`config.mk`:
```
export PLATFORM = asap7
export DESIGN_NAME = cr16_seq_ctrl
export DESIGN_NICKNAME = d
export VERILOG_FILES = /design/src/rtl/cr16_seq_ctrl.sv
export SDC_FILE = /design/constraint.sdc
export NUM_CORES = 1
export LEC_CHECK = 0
export ABC_AREA = 1
export ABC_CLOCK_PERIOD_IN_PS = 320
export BUFFER_PORTS_ARGS = -buffer_cell BUFx4_ASAP7_75t_R
export CAP_MARGIN = 5
export CORE_MARGIN = 1.2
export CORE_UTILIZATION = 35
export CORNER = TC
export CTS_CLUSTER_SIZE = 12
export DETAILED_ROUTE_END_ITERATION = 6
export GPL_ROUTABILITY_DRIVEN = 0
export PLACE_DENSITY = 0.64
export SYNTH_ARGS = -nofsm -noshare
export SYNTH_HDL_FRONTEND = slang
export SYNTH_SLANG_ARGS = --single-unit
```
`constraint.sdc`:
```
# times in ps, capacitances in fF
create_clock -name clk -period 320 [get_ports clk]
set_input_delay 16 -clock clk [delete_from_list [all_inputs] [get_ports clk]]
set_output_delay 16 -clock clk [all_outputs]
set_load 0.5 [all_outputs]
```
`src/rtl/cr16_seq_ctrl.sv`:
```
// Multi-cycle sequencing FSM for the CR16-subset datapath: fetch, decode,
// ALU/load/store/branch sequencing with memory-ready stalls and optional retire limit.
//
// state      | meaning
// FETCH      | drive PC address, latch IR when memory ready
// DECODE     | present decoded fields, choose instruction path
// EXEC       | ALU result writeback, PC+1
// LOAD_ADDR  | present Rsrc address, wait for memory ready
// LOAD_WB    | write memory data to Rdest, PC+1
// STORE      | write data memory at Rsrc, PC+1 when ready
// BRANCH     | evaluate condition, update PC
// HALT       | retire limit reached, sticky until reset
module cr16_seq_ctrl #(
  parameter int NREGS      = 16,
  parameter int FLAG_W     = 5,
  parameter int MAX_INSTRS = 0,
  localparam int RIDX_W    = $clog2(NREGS)
) (
  input  logic              clk,
  input  logic              reset,
  input  logic [FLAG_W-1:0] flags,
  input  logic [15:0]       instr,
  input  logic              mem_rdy,
  output logic              pc_en,
  output logic [1:0]        pc_sel,
  output logic              ir_en,
  output logic              reg_we,
  output logic [NREGS-1:0]  reg_en,
  output logic              imm_en,
  output logic              wb_sel,
  output logic              addr_sel,
  output logic              mem_we,
  output logic [3:0]        op,
  output logic [RIDX_W-1:0] rdest,
  output logic [RIDX_W-1:0] rsrc,
  output logic [7:0]        imm8,
  output logic              halted
);

  localparam int CNT_W = (MAX_INSTRS > 0) ? $clog2(MAX_INSTRS + 1) : 1;

  typedef enum logic [2:0] {
    S_FETCH, S_DECODE, S_EXEC, S_LOAD_ADDR, S_LOAD_WB, S_STORE, S_BRANCH, S_HALT
  } state_t;

  state_t           state, state_nxt;
  logic [CNT_W-1:0] cnt, cnt_nxt;
  logic             retire, halt_hit, cond_true;

  logic [3:0] opc, sub, alu_op;
  logic       is_rr, is_mem, is_bcc, is_load, is_stor, is_jcc, is_imm;
  logic       flg_n, flg_z, flg_f, flg_l, flg_c;
  logic [NREGS-1:0] rd_onehot;

  assign opc     = instr[15:12];
  assign sub     = instr[7:4];
  assign is_rr   = (opc == 4'h0);
  assign is_mem  = (opc == 4'h4);
  assign is_bcc  = (opc == 4'hC);
  assign is_load = is_mem && (sub == 4'h0);
  assign is_stor = is_mem && (sub == 4'h4);
  assign is_jcc  = is_mem && (sub == 4'hC);
  assign is_imm  = !is_rr && !is_mem && !is_bcc;
  // Memory/branch classes carry no ALU operation; treat them as NOP.
  assign alu_op  = is_rr ? sub : (is_imm ? opc : 4'h0);

  assign {flg_n, flg_z, flg_f, flg_l, flg_c} = flags[4:0];
  assign rd_onehot = {{(NREGS-1){1'b0}}, 1'b1} << instr[8 +: RIDX_W];

  always_comb begin
    case (instr[11:8])
      4'h0: cond_true = flg_z;
      4'h1: cond_true = !flg_z;
      4'h2: cond_true = flg_c;
      4'h3: cond_true = !flg_c;
      4'h4: cond_true = flg_l;
      4'h5: cond_true = !flg_l;
      4'h6: cond_true = flg_n;
      4'h7: cond_true = !flg_n;
      4'h8: cond_true = flg_f;
      4'h9: cond_true = !flg_f;
      4'hA: cond_true = !flg_l && !flg_z;
      4'hB: cond_true = flg_l || flg_z;
      4'hC: cond_true = !flg_n && !flg_z;
      4'hD: cond_true = flg_n || flg_z;
      4'hE: cond_true = 1'b1;
      default: cond_true = 1'b0;
    endcase
  end

  assign cnt_nxt  = cnt + CNT_W'(1);
  assign halt_hit = (MAX_INSTRS > 0) && (cnt_nxt == CNT_W'(MAX_INSTRS));

  always_ff @(posedge clk or negedge reset) begin
    if (!reset) begin
      state <= S_FETCH;
      cnt   <= '0;
    end else begin
      state <= state_nxt;
      if (retire) cnt <= cnt_nxt;
    end
  end

  always_comb begin
    state_nxt = state;
    retire    = 1'b0;
    pc_en     = 1'b0;
    pc_sel    = 2'b00;
    ir_en     = 1'b0;
    reg_we    = 1'b0;
    reg_en    = '0;
    imm_en    = 1'b0;
    wb_sel    = 1'b0;
    addr_sel  = 1'b0;
    mem_we    = 1'b0;
    op        = 4'h0;
    rdest     = '0;
    rsrc      = '0;
    imm8      = 8'h00;
    halted    = 1'b0;

    // Decoded fields stay visible for every post-fetch cycle of an instruction.
    if (state != S_FETCH && state != S_HALT) begin
      op     = alu_op;
      imm_en = is_imm;
      rdest  = instr[8 +: RIDX_W];
      rsrc   = instr[0 +: RIDX_W];
      imm8   = instr[7:0];
    end

    case (state)
      S_FETCH: begin
        // reset gating keeps ir_en low while reset is held
        ir_en = mem_rdy && reset;
        if (mem_rdy) state_nxt = S_DECODE;
      end
      S_DECODE: begin
        if (is_load)               state_nxt = S_LOAD_ADDR;
        else if (is_stor)          state_nxt = S_STORE;
        else if (is_bcc || is_jcc) state_nxt = S_BRANCH;
        else                       state_nxt = S_EXEC;
      end
      S_EXEC: begin
        pc_en  = 1'b1;
        retire = 1'b1;
        if (alu_op != 4'hB && alu_op != 4'h0) begin
          reg_we = 1'b1;
          reg_en = rd_onehot;
        end
      end
      S_LOAD_ADDR: begin
        addr_sel = 1'b1;
        if (mem_rdy) state_nxt = S_LOAD_WB;
      end
      S_LOAD_WB: begin
        wb_sel = 1'b1;
        reg_we = 1'b1;
        reg_en = rd_onehot;
        pc_en  = 1'b1;
        retire = 1'b1;
      end
      S_STORE: begin
        addr_sel = 1'b1;
        mem_we   = 1'b1;
        pc_en    = mem_rdy;
        retire   = mem_rdy;
      end
      S_BRANCH: begin
        pc_en  = 1'b1;
        retire = 1'b1;
        if (cond_true) pc_sel = is_bcc ? 2'b01 : 2'b10;
      end
      default: begin
        halted = 1'b1;
      end
    endcase

    if (retire) state_nxt = halt_hit ? S_HALT : S_FETCH;
  end

endmodule

```
After elaboration in Yosys (flattened, before gate mapping)
Cells that the tools add are included.

Output and inout port bits: 46. Word-level logic and storage cells: 90. Register bits: 3.

Reduce and logical (&&, ||, !) cells: 32. Mux-type cells: 28. Eq/ne operators: 28. Shift operators: 1.

Operators with widths (number): $eq A4 B4 Y1 const B (9); $pmux W16 S2 (1); $eq A4 B3 Y1 const B (6); $mux W4 (5); $mux W3 (6); $mux W16 (1); $shl A1 B4 Y16 const A (1); $pmux W1 S15 (1); $logic_not A4 Y1 (3); $logic_and A1 B1 Y1 (10); $eq A3 B3 Y1 const B (3); $ne A3 B3 Y1 const B (3); $pmux W3 S3 (1); $eq A4 B2 Y1 const B (2); $logic_not A1 Y1 (8); $mux W8 (1); $reduce_bool A4 Y1 (2); $mux W1 (7); $reduce_or A7 Y1 (1); $eq A3 B2 Y1 const B (2); $mux W2 (3); $eq A4 B1 Y1 const B (1); $ne A4 B4 Y1 const B (1); $pmux W1 S2 (2); other kinds (7) (9).

Logic depth before layout (Yosys ltp)
Gate-level depths: netlist of run 1.

Depth in word-level cells: 10. Mapped depth: 8.

Worst setup path before layout of run 1
Ideal clock, no wire load.

Path type: register to output. Start point: register state[2]. End point: output port reg_en[0]. Path buffers: 2. Slack: 52.6 ps. Arrival time: 251.4 ps. Cell stages (with the launch flop): 9. Cells stage by stage: DFFASRHQNx1 INVx2 AND3x1 BUFx3 NOR2x1 OAI21x1 OAI21x1 BUFx12f NOR2x2.

Longest elaborated chain between the ends: 2. Elaborated cells between the ends (all ways): 3. Those cells by class: 2 x eq/ne; 1 x mux.

Ends and longest elaborated chain: from (decl) (RTL line 46) `state_t state, state_nxt;`; from (signal assigned) (RTL line 99) `state <= state_nxt;`; $eq A3 B3 Y1 or $eq A3 B2 Y1 (tied branches) (RTL line 131) `case (state)`; $pmux W16 S2 * (RTL line 131); to (decl) (RTL line 28) `output logic [NREGS-1:0] reg_en,`.

Every way passes the cells marked *; elsewhere a longest branch is shown, timed or not.

Final worst setup path of run 1
Start point: register state[1]. End point: output port reg_en[15].

Same word-level chain as after synthesis.

==> metrics.cfg, run 1 <==
[grt]
grt_pass1_wl_um = 668
first_global_vias = 1500
track_usage_pct = 5.87
grt_max_degree = 18
grt_overflow_total = 0

[sta]
setup_viol = 0
grt_setup_unrepaired = no
max_freq_ghz = 3.23
drv_slew = 0
worst_pin_slew_ps = 89.5
tns_ps = 0
hold_ws_ps = 10.3
finalCritPeriodShare_pct = 96.7
finalHoldViolCount = 0
fin_crit_ps = 309
fin_skew_ps = 1.71
slew_headroom_pct = 72.0

[floorplanning]
boundaryPins = 70
die-width_um = 9.21
row_count = 24
dieArea_sq_um = 84.9
start_util_pct = 37.1
die_h_um = 9.21
core-area_sq_um = 43.7

[job]
maxCapViolations = 0

[clocking]
clockBufferDepth = 2
htree_levels = 1
numCtsBuffers = 3
clock_sink_count = 3
clk_latency_ps = 35
clk_pin_slew_ps = 10
cts-root-buf = BUFx2
cts_tree = built

[finish]
multi_input_area_sq_um = 13.2
diodes = 0
regMostFlops = state
final_nets = 263
largest_register_ffs = 3
register_area_sq_um = 1.14
fill_cells = 278
area_growth_pct = 52.1
drive_gt1_share_pct = 47.9
largestRegisters = state (3)

[synth]
syn_area_sq_um = 16.2
ys_types = 22
synth_common_cells = NAND2x1, NOR2x1, INVx1
syn_inst = 167
netlist_top_cells_area = NAND2x1, NOR2x1, AND2x2
async_reset_ff_share_pct = 100
synth_warnings = 1
ys_seq_area_share_pct = 7.00
synth_comb_area_leader = simple AND/OR/NAND/NOR gates
synthSimpleGateAreaFrac_pct = 62.0
netlist.area_leader.share_pct = 16.2
avgSynthCellArea_sq_um = 0.0973
synth_fa_ha_area_share_pct = 0
synth_top_area_cell = NAND2x1
synth_compound_area_share_pct = 18.6
ys.flop_type = DFFASRHQNx1
ys_ff_latch = 3
yosysMostFrequentCell = NAND2x1
synth_xor_xnor_area_share_pct = 0

[worst_setup_path]
criticalPathCategory = register to output pin
endpoint_kind = output pin
start_kind = register
worstPathArrival_ps = 293
crit_fanout = 17
cp.required_ps = 304

[run_status]
outcome = finished, final reports clean

[drt]
viasPerCell = 5.34
m3WireLength_um = 195
routedWlPerCell_um = 1.43
wl_m4_um = 41
wl_m2_um = 139
drt_iter0_markers = 31
first_pass_iters = 3
drc = 0
routed_wl_um = 409
antenna_left = 0
vias = 1528

[pwr]
ir_drop_mv = 2.08
p_leak_uw = 0.0228
powerDensity_nw_per_um2 = 10900

[placed_design]
dp_hpwl_um = 370
port_buffers = 69

[hold_path]
hold_class = primary input to async pin

## cell families after synthesis
group / count (synthesis)
AOI/OAI and AO/OA: 26
buffers and inverters: 34
DFF: 3
other: 1
and+or+nand+nor: 103
## worst max-delay path, stage by stage, from the launching register on
cell	delay, ps
DFFASRHQNx1	87
AND3x1	38
NOR2x1	17
OAI21x1	13
OAI21x1	15
BUFx6f	33
NOR2x1	17
BUFx4	28
## area by class of cell
| class | count | share of cell area, % |
|---|---|---|
| Multi-Input combinational cell | 129 | 53.2 |
| Timing Repair Buffer | 73 | 30.0 |
| Tap cell | 48 | 5.67 |
| Inverter | 26 | 4.72 |
| Sequential cell | 3 | 4.60 |
| Clock buffer | 4 | 1.18 |
| Tie cell | 3 | 0.531 |
## worst paths after layout
path	to	cells past startpoint	slack, ps	start
worst max-delay path	reg_en[15]	7	11	state[1]
worst min-delay path	state[2]	3	10	reset
worst max register to register	state[0]	5	67	state[1]
worst min register to register	state[1]	1	83	state[1]
max in group asynchronous	state[0]	3	294	reset
min in group clk	state[0]	3	16	mem_rdy
## timing repair
item                                    in CTS  in global routing
resized for setup                            0                  1
endpoints found under the hold margin        3                  0
setup buffers                                0                  1
hold buffers                                 2                  0
endpoints found under the setup margin       0                 36
## metrics by stage
stage	instances	total power [uW]	utilization, %	area, sq um	worst slack (ps)
detailed placement	279	248	55.1	24.1	38.1
global placement	279	248	55.1	24.1	44.1
floorplan	169	170	-	16.3	52.6
CTS	285	267	56.1	24.6	0.633
global route	286	281	56.5	24.7	3.27
finish	286	268	56.5	24.7	10.6
## cell usage in the layout, fill, tap and decap left out, drive strengths merged
master     Yosys  layout
BUF            8      77
NOR2          37      37
NAND2         32      32
INV           26      26
AND2          20      20
OAI21         11      11
AND3           7       7
NAND3          5       5
AOI21          4       4
AO21           4       4
OAI22          3       3
DFFASRHQN      3       3
TIEHI          1       3
OA21           2       2
OR3            2       2
AOI22          1       1
AO22           1       1
## routing by layer
metal  share of wire (%)  vias to the layer above  track usage, %
M1                     -                      649               -
M2                    34                      735            11.1
M3                    48                      103            12.4
M4                    10                       41            2.22
M5                   8.1                        0            2.60
M6                     0                        0               0
M7                     0                        -               0
## where the power goes
part	internal, uW	switching [uW]
combinational	118	104
sequential	18.0	10.4
clock	12.4	5.89
Power figures use the tool's default switching activity.
==> run 2: changes to the inputs <==
Settings changed: ABC_AREA 1 to default, PLACE_DENSITY 0.64 to 0.66, SLEW_MARGIN from default to 20.
==> run 2 against run 1 <==
Against the previous run: via count is 6.3% higher; count of clock-buffer cells in the layout did not move; register-to-register slack better by 53 ps; wire length rose by 7.1%; power rose by 0.32%; first-iteration DRC count down 52%; cell count down 8.7%; cell area is 7.2% lower; sequential power fell by 17%; sequential cell count unchanged.
==> metrics.cfg, run 2 <==
[run_status]
outcome = finished, final reports clean

[finish]
drive_gt1_share_pct = 68.4
regMostFlops = state
area_growth_pct = 59.9
largest_register_ffs = 3
final_nets = 240
layout_commonest_cell = BUFx4
mostFrequentLayoutCells = BUFx4, AND2x2, INVx1
largestRegisters = state (3)
fill_cells = 252
diodes = 0
fin_cells = 261

[pwr]
p_leak_uw = 0.0239
finalPower_uw = 269
ir_drop_mv = 2.85
powerDensity_nw_per_um2 = 11700
power_switching_uw = 97.4
p_comb_share_pct = 84.6
p_seq_share_pct = 8.8
power.internal_uw = 171
p_sw_share_pct = 36.2
clock_power_share_pct = 6.7

[synth]
avgSynthCellArea_sq_um = 0.100
synth_warnings = 1
netlist.area_leader.share_pct = 15.3
syn_inst = 143
async_reset_ff_share_pct = 100
ys_ff_latch = 3
netlist_top_cells_area = AND2x2, DFFASRHQNx1, OA21x2
synth_top_area_cell = AND2x2
synth_common_cells = AND2x2, INVx1, OA21x2
ys_seq_area_share_pct = 7.93
ys.flop_type = DFFASRHQNx1
ys_types = 34
syn_area_sq_um = 14.3
yosysMostFrequentCell = AND2x2

[sta]
max_freq_ghz = 3.24
tns_ps = 0
finalCritPeriodShare_pct = 96.6
setup_viol = 0
worst_pin_slew_ps = 58.7
hold_ws_ps = 11.8
fin_skew_ps = 1.16
fin_crit_ps = 309
finalHoldViolCount = 0
slew_headroom_pct = 81.6
grt_setup_unrepaired = no
drv_slew = 0

[job]
maxCapViolations = 0

[worst_setup_path]
cp.required_ps = 304
start_kind = register
r2r_slack_ps = 119
criticalPathCategory = register to output pin
slowest_delay_ps = 69
endpoint_kind = output pin
critPathBufInv = 2
crit_fanout = 9
cp-startpoint = state[2]
timing.rr.start = state[0]
critPathTopFamily = simple AND/OR/NAND/NOR gates
worstPathArrival_ps = 293
path_cells = INVx1 -> AND3x1 -> OR3x1 -> OA31x2 -> AND5x1 -> BUFx4
slowest_stage = DFFASRHQNx1

[drt]
m3WireLength_um = 215
antenna_left = 0
routed_wl_um = 438
vias = 1625
drc = 0
drt_iter0_markers = 15
wl_m4_um = 43
viasPerCell = 6.23
first_pass_iters = 3
routedWlPerCell_um = 1.68
wl_m2_um = 153

[clocking]
cts-root-buf = BUFx2
htree_levels = 1
clock_sink_count = 3
numCtsBuffers = 3
clk_pin_slew_ps = 9
cts_resized = 0
cts_tree = built
clockBufferDepth = 2
clk_latency_ps = 34

[floorplanning]
die-width_um = 8.80
boundaryPins = 70
dieArea_sq_um = 77.4
start_util_pct = 36.5
core-area_sq_um = 39.2
row_count = 23
die_h_um = 8.80

[placed_design]
dp_hpwl_um = 360
port_buffers = 69
post-place-cells = 249

[grt]
track_usage_pct = 6.53
first_global_vias = 1521
grt_max_degree = 18
grt_overflow_total = 0
grt_pass1_wl_um = 676

[hold_path]
hold_class = primary input to async pin

==> run 2: changes by cell type after synthesis, moves of 5 or more <==
| cell | previous run | this run |
|---|---|---|
| OA21x2 | 2 | 10 |
| OA211x2 | 0 | 5 |
| AND3x2 | 0 | 8 |
| INVx1 | 24 | 17 |
| AND2x2 | 20 | 25 |
| NAND2x1 | 30 | 2 |
| AND4x2 | 0 | 7 |
| NOR2x1 | 27 | 6 |
| NAND3x1 | 5 | 0 |
| NOR2x2 | 10 | 1 |
| OAI21x1 | 11 | 1 |
==> run 2: kinds of logic after synthesis <==
family / Yosys count / share of synthesized area [%]
XOR/XNOR: 2 / 2.24
AND/OR/NAND/NOR: 75 / 50.9
other: 1 / 0.305
buffers and inverters: 31 / 14.2
flip-flops: 3 / 7.93
AO/OA/AOI/OAI: 31 / 24.4
==> run 2: worst paths after layout <==
| path | end | cells after the start |
|---|---|---|
| max in group asynchronous | state[0] | 3 |
| worst min-delay path | state[2] | 3 |
| worst max register to register | state[0] | 4 |
| worst max-delay path | reg_en[15] | 6 |
| worst min register to register | state[1] | 2 |
| min in group clk | state[0] | 3 |
==> run 2: stage by stage <==
stage                     worst slack (ps)  area [sq um]  utilization, %
after global placement                40.1          21.8            55.5
after floorplan                       71.9          14.4               -
after global routing                 0.699          22.9            58.4
final                                 11.0          22.9            58.4
after CTS                            0.458          22.3            56.8
after detailed placement              35.0          21.8            55.5
==> run 2: cell type report <==
cell class              count  area, sq um  share of cell area [%]
clock buffers               4        0.292                    1.27
flip-flops and latches      3         1.14                    4.96
multi-input cells         109         11.3                    49.4
repair buffers             79         7.95                    34.7
tie cells                   3        0.131                   0.573
well taps                  46         1.34                    5.85
inverters                  17        0.744                    3.24
==> run 2: what timing repair did <==
action	in CTS	in global routing
setup buffers	1	4
cloned	0	1
setup endpoints to repair	1	14
endpoints found under the hold margin	3	0
hold buffers	2	0
pin swaps	0	0
==> run 2: worst register-to-register path: cells and delay by family, from the launching register on <==
family	cells	stage delay (ps)
and+or+nand+nor	1	32
AOI/OAI and AO/OA	2	44
DFF	1	72
buffers and inverters	1	34
==> run 2: layer usage <==
| layer | vias up | global-route usage (%) | part of all wire [%] |
|---|---|---|---|
| M4 | 34 | 2.45 | 9.8 |
| M5 | 0 | 2.39 | 5.9 |
| M2 | 817 | 12.9 | 35 |
| M3 | 132 | 13.8 | 49 |
| M7 | - | 0 | 0 |
| M6 | 0 | 0 | 0 |
| M1 | 642 | - | - |
==> run 2: power groups by stage <==
stage	clock, uW	combinational (uW)	sequential, uW
floorplan	0	137	19.0
global placement	0	205	24.0
detailed placement	0	206	24.5
CTS	18.0	208	23.9
global route	19.3	239	24.2
finish	17.9	227	23.6
